This design was run with a modified .lib file in place of the original IHP SG13G2 PDK's. Gate delays, capacitances and power were changed (see the excerpt below), so these are not the results of the original IHP SG13G2. The PDK's .lef, .gds and wire RC files are unchanged.

--- src/rtl/random_descrambler.sv ---
// random_descrambler: recovers a 10-bit number from its scrambled code and
// rotation key. Descramble is rotate-right by key, then inverse permutation.
// Default build rotates one bit per clock (latency key+1). Defining
// RANDOM_DESCR_FAST_EN swaps in a combinational barrel rotate on the accept
// edge, so every word (legal or not) reaches OUT with latency 0.
module random_descrambler #(
   parameter int W    = 10,
   parameter int KW   = 4,
   parameter int KMAX = 9
) (
   input  logic          i_clk,
   input  logic          i_rst_n,
   input  logic          i_valid,
   output logic          o_ready,
   input  logic [W-1:0]  i_code,
   input  logic [KW-1:0] i_key,
   output logic          o_valid,
   input  logic          i_ready,
   output logic [W-1:0]  o_num,
   output logic          o_err
);

   localparam logic [KW-1:0] KMAX_K = KW'(KMAX);

   typedef enum logic [1:0] {S_IDLE, S_ROT, S_OUT} state_t;

   state_t        state_q, state_d;
   logic [W-1:0]  num_q, num_d;
   logic          err_q, err_d;
   logic          valid_q, valid_d;
`ifndef RANDOM_DESCR_FAST_EN
   logic [W-1:0]  sh_q, sh_d;
   logic [KW-1:0] cnt_q, cnt_d;
`endif

   // Inverse of the scrambler's fixed bit permutation (W is fixed at 10).
   function automatic logic [W-1:0] invperm(input logic [W-1:0] m);
      invperm = {m[6], m[3], m[7], m[1], m[2], m[0], m[8], m[5], m[9], m[4]};
   endfunction

`ifdef RANDOM_DESCR_FAST_EN
   // Barrel rotate right; keys above KMAX never reach here.
   function automatic logic [W-1:0] rotr(input logic [W-1:0] v, input logic [KW-1:0] k);
      logic [2*W-1:0] t;
      t    = {v, v} >> k;
      rotr = t[W-1:0];
   endfunction
`endif

   // Next-state and datapath: accept in IDLE, rotate in ROT, hold in OUT.
   always_comb begin
      state_d = state_q;
      num_d   = num_q;
      err_d   = err_q;
      valid_d = valid_q;
`ifndef RANDOM_DESCR_FAST_EN
      sh_d    = sh_q;
      cnt_d   = cnt_q;
`endif
      case (state_q)
         S_IDLE: begin
            if (i_valid) begin
`ifndef RANDOM_DESCR_FAST_EN
               sh_d  = i_code;
               cnt_d = i_key;
`endif
               if (i_key > KMAX_K) begin
                  num_d   = '0;
                  err_d   = 1'b1;
                  valid_d = 1'b1;
                  state_d = S_OUT;
               end else begin
`ifdef RANDOM_DESCR_FAST_EN
                  num_d   = invperm(rotr(i_code, i_key));
                  err_d   = 1'b0;
                  valid_d = 1'b1;
                  state_d = S_OUT;
`else
                  state_d = S_ROT;
`endif
               end
            end
         end
`ifndef RANDOM_DESCR_FAST_EN
         S_ROT: begin
            if (cnt_q != '0) begin
               sh_d  = {sh_q[0], sh_q[W-1:1]};
               cnt_d = cnt_q - KW'(1);
            end else begin
               num_d   = invperm(sh_q);
               err_d   = 1'b0;
               valid_d = 1'b1;
               state_d = S_OUT;
            end
         end
`endif
         S_OUT: begin
            // Ready comes back only in IDLE, so no accept overlaps this handshake.
            if (i_ready) begin
               valid_d = 1'b0;
               state_d = S_IDLE;
            end
         end
         default: state_d = S_IDLE;
      endcase
   end

   // State and datapath registers with synchronous active-low reset.
   always_ff @(posedge i_clk) begin
      if (!i_rst_n) begin
         state_q <= S_IDLE;
         num_q   <= '0;
         err_q   <= 1'b0;
         valid_q <= 1'b0;
`ifndef RANDOM_DESCR_FAST_EN
         sh_q    <= '0;
         cnt_q   <= '0;
`endif
      end else begin
         state_q <= state_d;
         num_q   <= num_d;
         err_q   <= err_d;
         valid_q <= valid_d;
`ifndef RANDOM_DESCR_FAST_EN
         sh_q    <= sh_d;
         cnt_q   <= cnt_d;
`endif
      end
   end

   assign o_ready = (state_q == S_IDLE);
   assign o_valid = valid_q;
   assign o_num   = num_q;
   assign o_err   = err_q;

endmodule

--- config.mk ---
export PLATFORM = ihp-sg13g2
export DESIGN_NAME = random_descrambler
export DESIGN_NICKNAME = d
export VERILOG_FILES = /design/src/rtl/random_descrambler.sv
export SDC_FILE = /design/constraint.sdc
export NUM_CORES = 1
export LEC_CHECK = 0
export BUFFER_PORTS_ARGS = -buffer_cell sg13g2_buf_2
export CAP_MARGIN = 0
export CORE_AREA = 20 20 117 120
export CTS_BUF_LIST = sg13g2_buf_4
export DETAILED_ROUTE_END_ITERATION = 12
export DIE_AREA = 0 0 137 140
export LIB_FILES = /design/modified/sg13g2_stdcell_typ_1p20V_25C.lib
export PLACE_DENSITY = 0.5
export SYNTH_ARGS = -nofsm -noshare
export SYNTH_HDL_FRONTEND = slang
export SYNTH_SLANG_ARGS = --single-unit
--- constraint.sdc ---
create_clock -name i_clk -period 3.25 [get_ports i_clk]
set_input_delay 0 -clock i_clk [delete_from_list [all_inputs] [get_ports i_clk]]
set_output_delay 0 -clock i_clk [all_outputs]
set_load 0.01 [all_outputs]
--- ihp-sg13g2_excerpts/config.mk ---
# Excerpt of ihp-sg13g2/config.mk
# The design's config.mk overrides what is set with ?=.
export DONT_USE_CELLS += \
sg13g2_lgcp_1 \
sg13g2_sighold \
sg13g2_slgcp_1 \
sg13g2_dfrbp_2
export CORE_MARGIN ?= 17.5
export PLACE_DENSITY ?= 0.65
export MIN_ROUTING_LAYER    ?= Metal2
export MAX_ROUTING_LAYER    ?= Metal5
--- ihp-sg13g2_excerpts/tech.lef ---
# Excerpt of ihp-sg13g2/lef/sg13g2_tech.lef
LAYER Metal1
  TYPE ROUTING ;
  DIRECTION HORIZONTAL ;
  PITCH 0.42 ;
  WIDTH 0.16 ;
END Metal1
LAYER Metal2
  TYPE ROUTING ;
  DIRECTION VERTICAL ;
  PITCH 0.48 ;
  WIDTH 0.20 ;
END Metal2
LAYER Metal3
  TYPE ROUTING ;
  DIRECTION HORIZONTAL ;
  PITCH 0.42 ;
  WIDTH 0.20 ;
END Metal3
LAYER Metal4
  TYPE ROUTING ;
  DIRECTION VERTICAL ;
  PITCH 0.48 ;
  WIDTH 0.20 ;
END Metal4
LAYER Metal5
  TYPE ROUTING ;
  DIRECTION HORIZONTAL ;
  PITCH 0.42 ;
  WIDTH 0.20 ;
END Metal5
# Excerpt of ihp-sg13g2/lef/sg13g2_stdcell.lef
SITE CoreSite
  CLASS CORE ;
  SIZE 0.48 BY 3.78 ;
END CoreSite
--- ihp-sg13g2_excerpts/setRC.tcl ---
# Excerpt of ihp-sg13g2/setRC.tcl
# Resistance in kohm and capacitance in pF, per um of wire. Final timing uses extracted values instead.
set_layer_rc -layer Metal2 -resistance 2.53519E-03 -capacitance 1.69121E-04
set_layer_rc -layer Metal3 -resistance 1.54329E-03 -capacitance 1.82832E-04
set_layer_rc -layer Metal4 -resistance 6.31424E-04 -capacitance 1.66454E-04
set_layer_rc -layer Metal5 -resistance 6.84051E-04 -capacitance 8.57431E-05
set_wire_rc -signal -resistance 2.07259E-03 -capacitance 1.73072E-04
set_wire_rc -clock -resistance 2.48603E-03 -capacitance 1.44812E-04
--- ihp-sg13g2_excerpts/modified/cells.lib ---
/* Modified .lib (not the original IHP SG13G2 values) */
/* Excerpt of the modified library that the flow read. Cells: for some kinds of gate, the type with
   the most instances after synthesis (run 1). Some cells of the worst setup path after synthesis
   (run 1) are included. Delay tables are given for some arcs of that path, cut to the rows and
   columns near its slews and loads. Of an arc's conditions, only those that set its delay on the
   path are kept. The other tables are samples, cut to their first index points. Other cells,
   attributes and tables are omitted. */
/* /design/modified/sg13g2_stdcell_typ_1p20V_25C.lib (modified) */
library (sg13g2_stdcell_typ_1p20V_25C) {
  delay_model : table_lookup;
  capacitive_load_unit (1,pf);
  leakage_power_unit : "1pW";
  time_unit : "1ns";
  voltage_unit : "1V";
  input_threshold_pct_fall : 50;
  input_threshold_pct_rise : 50;
  nom_voltage : 1.2;
  output_threshold_pct_fall : 50;
  output_threshold_pct_rise : 50;
  slew_lower_threshold_pct_fall : 20;
  slew_lower_threshold_pct_rise : 20;
  slew_upper_threshold_pct_fall : 80;
  slew_upper_threshold_pct_rise : 80;
  power_lut_template (POWER_7x7ds1) {
    variable_1 : input_transition_time;
    variable_2 : total_output_net_capacitance;
  }
  lu_table_template (TIMING_DELAY_7x7ds1) {
    variable_1 : input_net_transition;
    variable_2 : total_output_net_capacitance;
  }
  power_lut_template (passive_POWER_7x1ds1) {
    variable_1 : input_transition_time;
  }
  cell (sg13g2_a21oi_1) {
    area : 9.072;
    cell_leakage_power : 53.8042;
    pin (Y) {
      direction : "output";
      function : "!((A1*A2)+B1)";
      timing () {
        related_pin : "A2";
        timing_sense : negative_unate;
        timing_type : combinational;
        cell_fall (TIMING_DELAY_7x7ds1) {
          index_1 ("0.0186, 0.0966, 0.174");
          index_2 ("0.001, 0.0234");
          values ( \
            "0.0585934, 0.185246", \
            "0.0971838, 0.235281", \
            "0.122551, 0.278617" \
          );
        }
      }
      internal_power () {
        related_pin : "B1";
        rise_power (POWER_7x7ds1) {
          index_1 ("0.0186, 0.0966, 0.174");
          index_2 ("0.001, 0.0234, 0.039");
          values ( \
            "0.00156539, 0.00187772, 0.00184891", \
            "0.0015239, 0.00170401, 0.00173753", \
            "0.0016314, 0.00165057, 0.00169211" \
          );
        }
      }
    }
    pin (A1) {
      direction : "input";
      capacitance : 0.00319476;
    }
    pin (A2) {
      direction : "input";
      capacitance : 0.00323246;
    }
    pin (B1) {
      direction : "input";
      capacitance : 0.00305099;
    }
  }
  cell (sg13g2_a22oi_1) {
    area : 10.8486;
    pin (Y) {
      direction : "output";
      function : "!((A1*A2)+(B1*B2))";
      timing () {
        related_pin : "B2";
        timing_sense : negative_unate;
        timing_type : combinational;
        when : "(A1 * !A2)";
        cell_rise (TIMING_DELAY_7x7ds1) {
          index_1 ("0.0186, 0.0966");
          index_2 ("0.001, 0.0234");
          values ( \
            "0.0654949, 0.242931", \
            "0.102803, 0.290315" \
          );
        }
      }
    }
    pin (A1) {
      direction : "input";
      capacitance : 0.00328983;
    }
    pin (A2) {
      direction : "input";
      capacitance : 0.00328143;
    }
    pin (B1) {
      direction : "input";
      capacitance : 0.00322014;
    }
    pin (B2) {
      direction : "input";
      capacitance : 0.00319631;
    }
  }
  cell (sg13g2_and2_1) {
    area : 9.072;
    cell_leakage_power : 57.7962;
    pin (X) {
      direction : "output";
      function : "(A*B)";
      timing () {
        related_pin : "A";
        timing_sense : positive_unate;
        timing_type : combinational;
        cell_rise (TIMING_DELAY_7x7ds1) {
          index_1 ("0.0186, 0.0966");
          index_2 ("0.001, 0.0234");
          values ( \
            "0.0709383, 0.144538", \
            "0.105381, 0.180022" \
          );
        }
      }
    }
    pin (A) {
      direction : "input";
      capacitance : 0.00233916;
    }
    pin (B) {
      direction : "input";
      capacitance : 0.00233323;
    }
  }
  cell (sg13g2_buf_8) {
    area : 23.5872;
    cell_leakage_power : 374.053;
    pin (X) {
      direction : "output";
      function : "A";
      timing () {
        related_pin : "A";
        timing_sense : positive_unate;
        timing_type : combinational;
        cell_rise (TIMING_DELAY_7x7ds1) {
          index_1 ("0.0966, 0.174");
          index_2 ("0.001, 0.1872");
          values ( \
            "0.16019, 0.286758", \
            "0.202252, 0.332178" \
          );
        }
      }
    }
    pin (A) {
      direction : "input";
      capacitance : 0.0071096;
    }
  }
  cell (sg13g2_dfrbpq_1) {
    area : 48.9888;
    cell_leakage_power : 275.679;
    pin (Q) {
      direction : "output";
      function : "IQ";
      timing () {
        related_pin : "CLK";
        timing_sense : non_unate;
        timing_type : rising_edge;
        cell_fall (TIMING_DELAY_7x7ds1) {
          index_1 ("0.0186, 0.0966, 0.174");
          index_2 ("0.001, 0.0234, 0.039");
          values ( \
            "0.200571, 0.271853, 0.31685", \
            "0.249462, 0.320909, 0.366084", \
            "0.28233, 0.353739, 0.398865" \
          );
        }
      }
    }
    pin (CLK) {
      direction : "input";
      capacitance : 0.00202187;
      internal_power () {
        rise_power (passive_POWER_7x1ds1) {
          index_1 ("0.0186, 0.0966");
          values ( \
            "0.00883744, 0.0085284" \
          );
        }
      }
    }
    pin (D) {
      direction : "input";
      capacitance : 0.00103632;
    }
    pin (RESET_B) {
      direction : "input";
      capacitance : 0.00371326;
    }
    ff (IQ,IQN) {
      clear : "RESET_B'";
      clocked_on : "CLK";
      next_state : "D";
    }
  }
  cell (sg13g2_inv_1) {
    area : 5.4432;
    cell_leakage_power : 42.2121;
    pin (Y) {
      direction : "output";
      function : "!(A)";
      timing () {
        related_pin : "A";
        timing_sense : negative_unate;
        timing_type : combinational;
        cell_rise (TIMING_DELAY_7x7ds1) {
          index_1 ("0.0186, 0.0966, 0.174");
          index_2 ("0.001, 0.0234");
          values ( \
            "0.0287906, 0.118856", \
            "0.0557668, 0.178331", \
            "0.069243, 0.225442" \
          );
        }
      }
    }
    pin (A) {
      direction : "input";
      capacitance : 0.00215059;
    }
  }
  cell (sg13g2_mux2_1) {
    area : 18.144;
    cell_leakage_power : 120.706;
    pin (X) {
      direction : "output";
      function : "(!S*A0)+(S*A1)";
      timing () {
        related_pin : "A0";
        timing_sense : positive_unate;
        timing_type : combinational;
        cell_rise (TIMING_DELAY_7x7ds1) {
          index_1 ("0.0186, 0.0966, 0.174");
          index_2 ("0.001, 0.0234");
          values ( \
            "0.136084, 0.257728", \
            "0.197257, 0.319473", \
            "0.238884, 0.362638" \
          );
        }
      }
      internal_power () {
        related_pin : "S";
        rise_power (POWER_7x7ds1) {
          index_1 ("0.0186, 0.0966, 0.174");
          index_2 ("0.001, 0.0234, 0.039");
          values ( \
            "0.0100752, 0.0104977, 0.0105282", \
            "0.00997383, 0.0103749, 0.0104397", \
            "0.0099392, 0.0102617, 0.01033" \
          );
        }
      }
    }
    pin (A0) {
      direction : "input";
      capacitance : 0.00222444;
    }
    pin (A1) {
      direction : "input";
      capacitance : 0.00230769;
    }
    pin (S) {
      direction : "input";
      capacitance : 0.00404025;
    }
  }
  cell (sg13g2_nand2_1) {
    area : 7.2576;
    cell_leakage_power : 38.9979;
    pin (Y) {
      direction : "output";
      function : "!(A*B)";
    }
    pin (A) {
      direction : "input";
      capacitance : 0.00305909;
    }
    pin (B) {
      direction : "input";
      capacitance : 0.00315681;
    }
  }
  cell (sg13g2_nand2b_1) {
    area : 9.072;
    pin (Y) {
      direction : "output";
      function : "!(!A_N*B)";
      timing () {
        related_pin : "A_N";
        timing_sense : positive_unate;
        timing_type : combinational;
        cell_rise (TIMING_DELAY_7x7ds1) {
          index_1 ("0.0186, 0.0966");
          index_2 ("0.001, 0.0234");
          values ( \
            "0.0854274, 0.192803", \
            "0.140123, 0.248435" \
          );
        }
      }
    }
    pin (A_N) {
      direction : "input";
      capacitance : 0.00237671;
    }
    pin (B) {
      direction : "input";
      capacitance : 0.00320689;
    }
  }
  cell (sg13g2_nor2_1) {
    area : 7.2576;
    cell_leakage_power : 37.3156;
    pin (Y) {
      direction : "output";
      function : "!(A+B)";
      timing () {
        related_pin : "A";
        timing_sense : negative_unate;
        timing_type : combinational;
        cell_rise (TIMING_DELAY_7x7ds1) {
          index_1 ("0.0186, 0.0966");
          index_2 ("0.001, 0.0234");
          values ( \
            "0.0503375, 0.2075", \
            "0.0787327, 0.244848" \
          );
        }
      }
    }
    pin (A) {
      direction : "input";
      capacitance : 0.00258458;
    }
    pin (B) {
      direction : "input";
      capacitance : 0.0024812;
    }
  }
  cell (sg13g2_o21ai_1) {
    area : 9.072;
    cell_leakage_power : 54.4552;
    pin (Y) {
      direction : "output";
      function : "!((A1+A2)*B1)";
      timing () {
        related_pin : "A1";
        timing_sense : negative_unate;
        timing_type : combinational;
        cell_rise (TIMING_DELAY_7x7ds1) {
          index_1 ("0.0186, 0.0966, 0.174");
          index_2 ("0.001, 0.0234, 0.039");
          values ( \
            "0.0715204, 0.239281, 0.354153", \
            "0.102023, 0.273954, 0.389129", \
            "0.121856, 0.303629, 0.419225" \
          );
        }
      }
    }
    pin (A1) {
      direction : "input";
      capacitance : 0.00374242;
    }
    pin (A2) {
      direction : "input";
      capacitance : 0.00370807;
    }
    pin (B1) {
      direction : "input";
      capacitance : 0.00356269;
    }
  }
  cell (sg13g2_or4_1) {
    area : 14.5152;
    cell_leakage_power : 106.734;
    pin (X) {
      direction : "output";
      function : "(A+B+C+D)";
      timing () {
        related_pin : "A";
        timing_sense : positive_unate;
        timing_type : combinational;
        cell_fall (TIMING_DELAY_7x7ds1) {
          index_1 ("0.0186, 0.0966, 0.174");
          index_2 ("0.001, 0.0234");
          values ( \
            "0.240359, 0.352547", \
            "0.274138, 0.386298", \
            "0.298505, 0.411473" \
          );
        }
      }
    }
    pin (A) {
      direction : "input";
      capacitance : 0.00207028;
    }
    pin (B) {
      direction : "input";
      capacitance : 0.00199772;
    }
    pin (C) {
      direction : "input";
      capacitance : 0.00197151;
    }
    pin (D) {
      direction : "input";
      capacitance : 0.00190583;
    }
  }
  cell (sg13g2_tiehi) {
    area : 7.2576;
    cell_leakage_power : 29.6137;
    pin (L_HI) {
      direction : "output";
      function : "1";
    }
  }
}
# results with the modified .lib
# == Word-level counts from Yosys, hierarchy flattened ==
# Cells that the tools add are included.
# Widths: inputs -> output; s select.
# op_classes
shift,0
n_mul,0
magnitude_cmp,1
n_mux,22
n_reduce_logical,8
n_bitwise,0
n_addsub,1
n_div,0
n_eq_ne,7
# ops
operator,n
$mux 10,5
$pmux 10 s2,2
$mux 2,4
$mux 4,2
$ne 2x2->1 const B,4
$pmux 4 s2,1
$pmux 2 s3,1
$reduce_and 3->1,2
$mux 1,5
$reduce_and 5->1,1
$gt 4x4->1 const B,1
$reduce_and 4->1,1
$reduce_bool 4->1,1
$sub 4x1->4 const B,1
$pmux 1 s3,1
$reduce_bool 3->1,1
$eq 2x1->1 const B,1
$eq 2x2->1 const B,1
$logic_not 2->1,1
$ne 2x1->1 const B,1
$pmux 1 s2,1
$reduce_bool 2->1,1
# word_totals
latch_bits,0
rom_bits,0
memories,0
out_inout_bits,13
ff_bits,28
in_bits,18
mem_bits_rw,0

# == Logic depth before layout (Yosys ltp) ==
# Gate-level depths: netlist (run 1).
# depth
word_depth,4
depth_mapped,6

# == Least setup slack after synthesis (run 1) ==
# No wires, ideal clock.
# synth_timing
path_kind,flip-flop to flip-flop
startpoint,register cnt_q[2]
endpoint,register sh_q[5]
period_less_slack_ns,1.406
required_time_ns,3.068
arrival_time_ns,1.225
path_buffers,2
stages_incl_launch_ff,7
setup_slack_ns,1.844
path_cell_list,dfrbpq_1 > or4_1 > a22oi_1 > buf_8 > buf_16 > nand2b_1 > a21oi_1
# synth_between
elab_chain_cells,3
# synth_rtl
item,line,rtl
start: declaration,33,"logic [KW-1:0] cnt_q, cnt_d;"
start signal: assignment,126,cnt_q <= cnt_d;
$reduce_bool 4->1,86,if (cnt_q != '0) begin
$ne 2x2->1 (no source line),--,
$reduce_and 3->1 (no source line),--,
end signal: assignment,116,sh_q <= '0;
end signal: assignment,125,sh_q <= sh_d;
end: declaration,32,"logic [W-1:0] sh_q, sh_d;"
# Every way passes these cells.
# A chain may end at the register's enable or synchronous reset.

# == Worst setup path in the final report (run 1) ==
# layout_timing
startpoint,register cnt_q[2]
endpoint,register sh_q[1]
# Same word-level chain as after synthesis.

# == Use of the excerpt's cells after synthesis (run 1) ==
# synth_cells_by_type
cell_type,n,total_area_um2
dfrbpq_1,28,1371.7
a21oi_1,24,217.7
nand2_1,21,152.4
nand2b_1,12,108.9
mux2_1,11,199.6
nor2_1,6,43.5
o21ai_1,5,45.4
and2_1,4,36.3
buf_8,3,70.8
or4_1,3,43.5
inv_1,3,16.3
a22oi_1,2,21.7
tiehi,1,7.3
other types (14),29,379.2
all cells,152,2714.3

# == Worst setup path after synthesis (run 1), arc by arc ==
# No wires, ideal clock.
# synth_launch
path_kind,flip-flop to flip-flop
launch_clock_arrival_ns,0.0000
# synth_arcs
cell_type,arc,edge_in_out,input_transition_ns,fanout,output_load_pF,cell_delay_ns,t_out_ns
dfrbpq_1,CLK -> Q,rise -> fall,0.0000,6,0.0174,0.2412,0.2412
or4_1,A -> X,fall -> fall,0.0802,2,0.0064,0.2938,0.5351
a22oi_1,B2 -> Y,fall -> rise,0.0682,1,0.0072,0.1403,0.6754
buf_8,A -> X,rise -> rise,0.1403,8,0.0429,0.2128,0.8882
buf_16,A -> X,rise -> rise,0.0679,10,0.0283,0.1458,1.0340
nand2b_1,A_N -> Y,rise -> rise,0.0399,1,0.0033,0.1113,1.1453
a21oi_1,A2 -> Y,rise -> fall,0.0603,1,0.0010,0.0795,1.2248
# synth_capture
arrival_time_ns,1.2248
required_time_ns,3.0683
setup_slack_ns,1.8436

# results with the modified .lib
==> results of run 1 <==
through the flow:
| step | total power [µW] | util, % | cell area, µm² | setup slack (ps) |
|---|---|---|---|---|
| 3_3_place_gp | 510 | 33.6 | 3060 | 1250 |
| 3_5_place_dp | 509 | 33.6 | 3060 | 1200 |
| 6_report | 632 | 34.9 | 3190 | 1140 |
| 5_1_grt | 665 | 34.9 | 3190 | 928 |
| 4_1_cts | 640 | 34.9 | 3190 | 1130 |
| 2_1_floorplan | 504 | - | 2910 | 1840 |
cell type report:
class / instances / area [µm²] / share of cell area, %
flip-flops and latches: 28 / 1370 / 43.1
tie cells: 28 / 203 / 6.38
repair buffers: 44 / 401 / 12.6
multi-input cells: 111 / 1120 / 35.2
inverters: 3 / 16.3 / 0.513
clock buffers: 5 / 72.6 / 2.28
worst max-delay path: stages, from the launching register on:
cell and delay (ps):
dfrbpq_1 310, or4_1 310, a22oi_1 370, buf_1 380, buf_1 290, nand2_1 160, a21oi_1 110
per-layer routing:
| layer | GRT usage [%] | wire length [µm] |
|---|---|---|
| Metal5 | 0 | 0 |
| Metal4 | 0 | 27 |
| Metal3 | 6.15 | 2260 |
| Metal2 | 8.00 | 2350 |
synth_stat cells, types with 2 or more instances:
cell,count
buf_1,3
nor2_1,6
buf_8,3
nand3_1,10
nor2b_1,2
and2_1,4
a21oi_1,24
a221oi_1,2
nand2_1,21
nand2b_1,12
dfrbpq_1,28
mux2_1,11
o21ai_1,5
inv_1,3
buf_16,2
a22oi_1,2
nor3_1,2
or4_1,3
placed cells by master (no fill, tap or decap), drive strengths merged:
master,synthesis,routed
o21ai,5,5
inv,3,3
nand2b,13,13
nand2,21,21
nor4,1,1
or2,1,1
dlygate4sd3,0,3
mux2,11,11
and2,4,4
nor2b,3,3
a21oi,24,24
tiehi,1,28
a221oi,2,2
buf,9,46
nor3,2,2
or4,3,3
nor2,6,6
nand3b,1,1
dfrbpq,28,28
nand3,10,10
or3,1,1
a21o,1,1
a22oi,2,2
cells by family (layout without fill, tap and decap cells):
logic type,after synthesis,in the layout,share of synthesized area [%]
multiplexers,11,11,7.35
other,1,28,0.267
buffers and inverters,12,52,7.89
flip-flops,28,28,50.5
AO/OA/AOI/OAI,34,34,12.0
AND/OR/NAND/NOR,66,66,21.9
state kept, by name, summed over array words and instances, names as in the netlist:
register  flops
cnt_q         4
o_err         1
o_num        10
o_valid       1
sh_q         10
state_q       2
how the worst max path moves through the flow:
stage | from | to
after floorplan | cnt_q[2] | sh_q[5]
after detailed placement | cnt_q[2] | sh_q[5]
after global routing | cnt_q[2] | sh_q[1]
after global placement | cnt_q[2] | sh_q[4]
final | cnt_q[2] | sh_q[1]
after CTS | cnt_q[2] | sh_q[1]
power by group:
part	switching, µW	total (µW)	internal, µW
logic	47.9	97.4	49.4
registers	12.4	406	394
clock network	60.8	128	67.1
total	121	632	510
timing repair:
| item | CTS | global route |
|---|---|---|
| hold buffers | 3 | 0 |
| endpoints found under the hold margin | 3 | 0 |
| setup buffers | 0 | 0 |
==> qor.yml, run 1 <==
timing:
  fin_skew_ps: 2.54
  finalHoldViolations: 0
  rsz0062_at_grt: "false"
  max_freq_mhz: 473
  setup_violations: 0
  tightest_slew_ps: 428
  tns_ps: 0
  holdWs_ps: 20.2
  fin_crit_ps: 2110
  finalMaxSlewViolations: 0
  slew_headroom_pct: 82.9
  finalCritPeriodShare_pct: 65.1
  fanout_violations: 0
synth:
  ys_seq_area_share_pct: 50.5
  synth_cell_type_count: 27
  synthCells: 152
  syn-cell-area_mm2: 0.00271
  avgSynthCellArea_um2: 17.9
  ys_dominant_reg_cell: "dfrbpq_1"
  synth_area_leaders: "dfrbpq_1 51%, a21oi_1 8.0%, mux2_1 7.4%, nand2_1 5.6%, nand2b_1 4.0%"
  yosysWarnings: 1
  synth_seq_cells: 28
  synth_area_leader_cell: "dfrbpq_1"
  synth_top_area_share_pct: 50.5
detailed_routing:
  remaining_drc_errors: 0
  drtIter0Drc: 31
  wl_per_cell_um: 21.2
  drt-total-wl_um: 4640
  vias_per_cell: 5.16
  dr_total_vias: 1131
  ant_nets: 0
  drt_pass1_iterations: 4
placement:
  dp_cells: 211
  hpwl_um: 3710
  io_buffer_count: 30
  routabilityCongestion: 0.490
floorplanning:
  num_rows: 25
  die_y_um: 140
  die_area_mm2: 0.0192
  die_width_um: 137
  core_mm2: 0.00912
  n_tap_cell: 0
  start_util_pct: 29.8
  top_level_ports: 31
cells_and_area:
  instances_no_fill: 219
  n_antenna_cell: 0
  nets: 239
  drive_gt1_share_pct: 17.4
  area_growth_pct: 17.4
  fillers: 615
critical_path:
  end_kind: "register"
  required_ps: 3420
  arrival_ps: 2280
  r2r_slack_ps: 1140
  cp-start-kind: "register"
  crit_fanout: 8
  criticalPathCategory: "register to register"
  reg2reg_depth: 6
  r2r-start: "cnt_q[2]"
  reg2reg_to: "sh_q[1]"
cts:
  cts_max_path_buffers: 2
  cts_resized: 0
  cts_buffers: 5
  path_clk_slew_ps: 80
  clock_latency_ps: 340
  cts-htree-levels: 2
  cts-root-buf: "buf_4"
  cts_tree: "built"
  cts.sinks: 28
run_status:
  outcome: "finished, final reports clean"
global_route:
  track_usage_pct: 3.48
  grt_pass1_wl_um: 7420
  grt_pass1_vias: 1270
  antenna_found_initial: 0
  grt_max_degree: 9
  globalRoute.totalOverflow: 0
min_path:
  min_to: "state_q[0]"
  hold_path_depth: 4
  min_from: "i_key[3]"
  hp-class: "primary input to register"
pwr:
  peakVddDrop_v: 0.000844
  p_per_area_mw_per_mm2: 198
  p_leak_uw: 0.194
job:
  maxCapViolCount: 0
(Power assumes the default switching activity.)
==> inputs of run 2 (changes only) <==
==> constraint.sdc (replaced) <==
create_clock -name i_clk -period 2.15 [get_ports i_clk]
set_input_delay 0 -clock i_clk [delete_from_list [all_inputs] [get_ports i_clk]]
set_output_delay 0 -clock i_clk [all_outputs]
set_load 0.01 [all_outputs]
# results with the modified .lib
==> run 2 against run 1 <==
  * Count of clock-buffer cells in the layout is the same
  * Global-route usage grew 0.15 points
  * Largest power group unchanged
  * Largest cell class unchanged
  * Sequential power grew 51%
==> qor.yml, run 2 (synthesis gave the netlist of run 1 again) <==
run_status:
  outcome: "finished, final reports clean"
floorplanning:
  top_level_ports: 31
  core_mm2: 0.00912
  die_area_mm2: 0.0192
  n_tap_cell: 0
  num_rows: 25
  start_util_pct: 29.8
  die_y_um: 140
  die_width_um: 137
timing:
  slew_headroom_pct: 87.8
  fanout_violations: 0
  fin_skew_ps: 3.91
  setup_violations: 0
  max_freq_mhz: 576
  finalMaxSlewViolations: 0
  fin_crit_ps: 1740
  tightest_slew_ps: 307
  finalCritPeriodShare_pct: 80.7
  rsz0062_at_grt: "false"
  tns_ps: 0
  finalHoldViolations: 0
min_path:
  hp-class: "primary input to register"
  hold_path_depth: 4
pwr:
  internal_power_uw: 773
  peakVddDrop_v: 0.00382
  p_per_area_mw_per_mm2: 299
  switchingPower_uw: 184
  p_clk_share_pct: 20.3
  p_leak_uw: 0.191
  p_comb_share_pct: 15.5
  switching_share_pct: 19.3
  total_power_uw: 957
  power_frac_seq_pct: 64.2
critical_path:
  crit_fanout: 5
  end_kind: "register"
  required_ps: 2350
  crit_slowest_cell: "dlygate4sd3_1"
  critPathBufInv: 1
  arrival_ps: 1930
  cpPeakStageDelay_ps: 710
  cp-start-kind: "register"
  reg2reg_depth: 4
  cp.depth: 4
  path_delay_family: "buffers and inverters"
  criticalPathCategory: "register to register"
  path_cells: "nand2b_2, nor3_1, a221oi_1, dlygate4sd3_1"
placement:
  hpwl_um: 3740
  dp_cells: 213
  routabilityCongestion: 0.490
  io_buffer_count: 30
job:
  maxCapViolCount: 0
detailed_routing:
  drt-total-wl_um: 4690
  dr_total_vias: 1150
  vias_per_cell: 5.20
  drtIter0Drc: 51
  ant_nets: 0
  remaining_drc_errors: 0
  drt_pass1_iterations: 4
  wl_per_cell_um: 21.2
cells_and_area:
  n_antenna_cell: 0
  final_cell_mix: "31 x buf_2, 28 x dfrbpq_1, 28 x tiehi, 24 x a21oi_1, 21 x nand2_1"
  nets: 241
  postLayoutCoreUtil_pct: 35.1
  layout_commonest_cell: "buf_2"
  instances_no_fill: 221
  area_growth_pct: 18.0
  drive_gt1_share_pct: 17.6
cts:
  post-cts-setup-buffers: 0
  cts-htree-levels: 2
  clock_latency_ps: 350
  path_clk_slew_ps: 80
  cts_tree: "built"
  cts.sinks: 28
  cts_buffers: 5
  cts-root-buf: "buf_4"
  cts_max_path_buffers: 2
global_route:
  track_usage_pct: 3.63
  grt_max_degree: 9
  grt_pass1_vias: 1278
  grt_pass1_wl_um: 7680
  antenna_found_initial: 0
  globalRoute.totalOverflow: 0
-- run 2: cell count changes in the layout (fill, tap and decap cells not counted), sizes merged --
cell | before | now
buf | 46 | 48
-- run 2: final timing paths --
check,start,endpoint,slack [ps]
hold reg to reg,o_err,o_err,410
setup reg to reg,state_q[1],cnt_q[3],410
setup / recovery,state_q[1],cnt_q[3],410
hold / removal,i_key[0],cnt_q[0],30
-- run 2: layout make-up --
| cell class | count | area (µm²) |
|---|---|---|
| multi-input combinational | 111 | 1120 |
| clock buffer | 5 | 72.6 |
| fill | 631 | 5910 |
| tie | 28 | 203 |
| timing repair buffer | 46 | 417 |
| inverter | 3 | 16.3 |
| sequential | 28 | 1370 |
-- run 2: metal layers --
layer,routed length (µm),global-route usage [%],vias to the layer above
Metal3,2160,5.95,0
Metal5,0,0,-
Metal4,0,0,0
Metal2,2530,8.97,491
Metal1,-,-,659
-- run 2: worst register-to-register path: stages, from the launching register on --
cell,delay [ps]
dfrbpq_1,290
nand2b_2,260
nor3_1,180
a221oi_1,150
dlygate4sd3_1,710
-- run 2: through the flow --
stage	cell area [µm²]	worst slack [ps]	hold WS, ps
after floorplan	2910	744	116
after global placement	3080	494	240
after detailed placement	3080	453	248
after CTS	3200	409	9.56
after global routing	3200	255	46.7
final	3200	415	28.5
-- run 2: repair_timing --
item,4_1_cts,5_1_grt
gates resized for setup,0,0
hold buffers,3,0
endpoints found under the hold margin,3,0
-- run 2: power by group through the flow --
stage / combinational [µW] / clock (µW) / sequential (µW)
floorplan: 139 / 0 / 622
global route: 168 / 218 / 617
finish: 148 / 194 / 614
detailed placement: 144 / 0 / 628
CTS: 150 / 205 / 614
global placement: 144 / 0 / 628
==> inputs of run 3 (changes only) <==
==> config.mk (replaced) <==
export PLATFORM = ihp-sg13g2
export DESIGN_NAME = random_descrambler
export DESIGN_NICKNAME = d
export VERILOG_FILES = /design/src/rtl/random_descrambler.sv
export SDC_FILE = /design/constraint.sdc
export NUM_CORES = 1
export LEC_CHECK = 0
export ABC_AREA = 1
export BUFFER_PORTS_ARGS = -buffer_cell sg13g2_buf_2
export CAP_MARGIN = 0
export CORE_AREA = 20 20 116 119
export CTS_BUF_LIST = sg13g2_buf_4
export DETAILED_ROUTE_END_ITERATION = 12
export DIE_AREA = 0 0 136 139
export LIB_FILES = /design/modified/sg13g2_stdcell_typ_1p20V_25C.lib
export PLACE_DENSITY = 0.51
export SYNTH_ARGS = -nofsm -noshare
export SYNTH_HDL_FRONTEND = slang
export SYNTH_SLANG_ARGS = --single-unit
==> constraint.sdc (replaced) <==
create_clock -name i_clk -period 1.6 [get_ports i_clk]
set_input_delay 0 -clock i_clk [delete_from_list [all_inputs] [get_ports i_clk]]
set_output_delay 0 -clock i_clk [all_outputs]
set_load 0.01 [all_outputs]
# results with the modified .lib
==> run 3 against run 2 <==
  * Combinational power grew to 4.7 times the previous value
  * Die area is 1.4% lower
  * Wire length is 4.0% higher
  * Count of clock-buffer cells in the layout stayed put
  * Hold slack worse by 9.5 ps
  * Core utilization is 1.6 points higher
  * Clock power is 34% higher
  * Clock skew is 1.3 ps higher
  * Worst setup slack worse by 320 ps
  * Sequential power is 66% higher
  * Fmax is 16% higher
  * Critical path type unchanged
  * Critical endpoint is now sh_q[1]
==> qor.yml, run 3 <==
critical_path:
  crit_fanout: 8
  arrival_ps: 1690
  end_kind: "register"
  required_ps: 1790
  cp-start-kind: "register"
  criticalPathCategory: "register to register"
pwr:
  p_leak_uw: 0.186
  peakVddDrop_v: 0.00331
  p_clk_share_pct: 13.2
  internal_power_uw: 1430
  p_per_area_mw_per_mm2: 596
  switching_share_pct: 27.6
  p_comb_share_pct: 35.4
  power_frac_seq_pct: 51.5
  switchingPower_uw: 545
synth:
  avgSynthCellArea_um2: 15.1
  synth_area_leader_cell: "dfrbpq_1"
  synth.most_common_cell: "nor2_1"
  ys_dominant_reg_cell: "dfrbpq_1"
  synth_area_leaders: "dfrbpq_1 51%, nor2_1 15%, a21oi_1 8.0%, buf_8 4.4%, nor2b_1 4.4%"
  synth_top_area_share_pct: 50.7
  ys_seq_area_share_pct: 50.7
  synth_seq_cells: 28
  yosysWarnings: 1
  synth_cell_type_count: 22
  synth_common_cells: "55 x nor2_1, 28 x dfrbpq_1, 24 x a21oi_1, 13 x nor2b_1, 12 x nor3_1"
  syn-cell-area_mm2: 0.00271
  synthCells: 179
detailed_routing:
  dr_total_vias: 1237
  ant_nets: 0
  drt_pass1_iterations: 4
  wl_per_cell_um: 19.3
  remaining_drc_errors: 0
  drtIter0Drc: 55
  drt-total-wl_um: 4880
  vias_per_cell: 4.91
global_route:
  use_metal2_pct: 8.53
  globalRoute.totalOverflow: 0
  antenna_found_initial: 0
  grt_pass1_wl_um: 7730
  grt-busiest-layer: "Metal2"
  grt_pass1_vias: 1338
  metal3_usage_pct: 6.57
  metal4_usage_pct: 0
  grt_max_degree: 9
  track_usage_pct: 3.73
timing:
  max_freq_mhz: 667
  rsz0062_at_grt: "true"
  slew_headroom_pct: 91.1
  tightest_slew_ps: 223
  fin_crit_ps: 1500
  setup_ws_ps: 99.9
  finalMaxSlewViolations: 0
  setup_violations: 0
  finalCritPeriodShare_pct: 93.8
  fin_skew_ps: 5.18
  finalHoldViolations: 0
  fanout_violations: 0
placement:
  routabilityCongestion: 0.476
  io_buffer_count: 30
  postPlaceCellArea_mm2: 0.00313
  place_ws_ps: 61.1
  hpwl_um: 3930
floorplanning:
  die_y_um: 139
  top_level_ports: 31
  core_mm2: 0.00903
  die_width_um: 136
  start_util_pct: 30.0
  die_area_mm2: 0.0189
  n_tap_cell: 0
  num_rows: 25
min_path:
  hp-class: "primary input to register"
cts:
  cts_buffers: 5
  cts-htree-levels: 2
  path_clk_slew_ps: 80
  cts.sinks: 28
  cts_tree: "built"
  cts-root-buf: "buf_4"
  cts_max_path_buffers: 2
  clock_latency_ps: 350
cells_and_area:
  final_cell_mix: "54 x nor2_1, 34 x buf_2, 28 x tiehi, 26 x dfrbpq_1, 24 x a21oi_1"
  fillers: 622
  nets: 272
  n_antenna_cell: 0
  finalInstanceArea_mm2: 0.00331
  drive_gt1_share_pct: 23.0
  area_growth_pct: 22.4
  layout_commonest_cell: "nor2_1"
run_status:
  outcome: "finished, final reports clean"
job:
  maxCapViolCount: 0
run 3: cell types whose count changed in the layout (fill, tap and decap cells not counted), sizes merged, moves of 11 or more:
cell	previous run	this run
nand2	21	3
nor2b	3	14
mux2	11	0
nand2b	13	0
nor2	6	58
nor3	2	13
run 3: worst max-delay path, stage by stage, from the launching register on:
cell and delay [ps]:
dfrbpq_1 290, nor2_2 100, inv_2 70, nor3_2 120, nor2_2 90, nor2_2 180, buf_4 300, nor2_1 60
a21oi_1 100, nor2_1 50
run 3: final timing paths:
path | startpoint | to | slack [ps] | depth (start not counted)
worst min-delay path | i_key[0] | cnt_q[0] | 20 | 5
worst max register to register | cnt_q[0] | sh_q[1] | 100 | 9
worst max-delay path | cnt_q[0] | sh_q[1] | 100 | 9
worst min register to register | sh_q[6] | sh_q[6] | 410 | 2
run 3: cell families after synthesis:
| group | synth area share (%) |
|---|---|
| AOI/OAI and AO/OA | 12.9 |
| other | 0.268 |
| buffers and inverters | 9.18 |
| and+or+nand+nor | 27.0 |
| DFF | 50.7 |
run 3: power by group through the flow:
| stage | Sequential, µW | Clock, µW | Combinational (µW) |
|---|---|---|---|
| after CTS | 1010 | 278 | 646 |
| after global placement | 1030 | 0 | 645 |
| after floorplan | 1040 | 0 | 493 |
| after detailed placement | 1030 | 0 | 640 |
| final | 1020 | 260 | 698 |
| after global routing | 1030 | 297 | 796 |
run 3: layout make-up:
cell class	instances	area [µm²]	area share, %
Tie cell	28	203	6.13
Multi-Input combinational cell	127	1080	32.7
Inverter	13	83.5	2.52
Timing Repair Buffer	51	495	15.0
Clock buffer	5	72.6	2.19
Sequential cell	28	1380	41.5
run 3: routing by layer:
| layer | routed length, µm | vias up |
|---|---|---|
| Metal1 | - | 721 |
| Metal2 | 2610 | 514 |
| Metal3 | 2270 | 2 |
| Metal4 | 1 | 0 |
| Metal5 | 0 | - |
run 3: metrics by stage:
stage               hold WS [ps]  TNS [ps]  instances  total power, µW  util (%)
detailed placement           343         0        241             1670      34.6
global placement             349         0        241             1680      34.6
CTS                         4.42         0        248             1940      35.8
global route                26.0     -32.7        252             2120      36.7
finish                      19.0         0        252             1970      36.7
floorplan                    210         0        206             1530         -
run 3: timing repair:
| action | 4_1_cts | 5_1_grt |
|---|---|---|
| setup buffers | 0 | 4 |
| endpoints found under the hold margin | 8 | 0 |
| endpoints found under the setup margin | 0 | 20 |
| hold buffers | 2 | 0 |
| gates resized for setup | 0 | 13 |
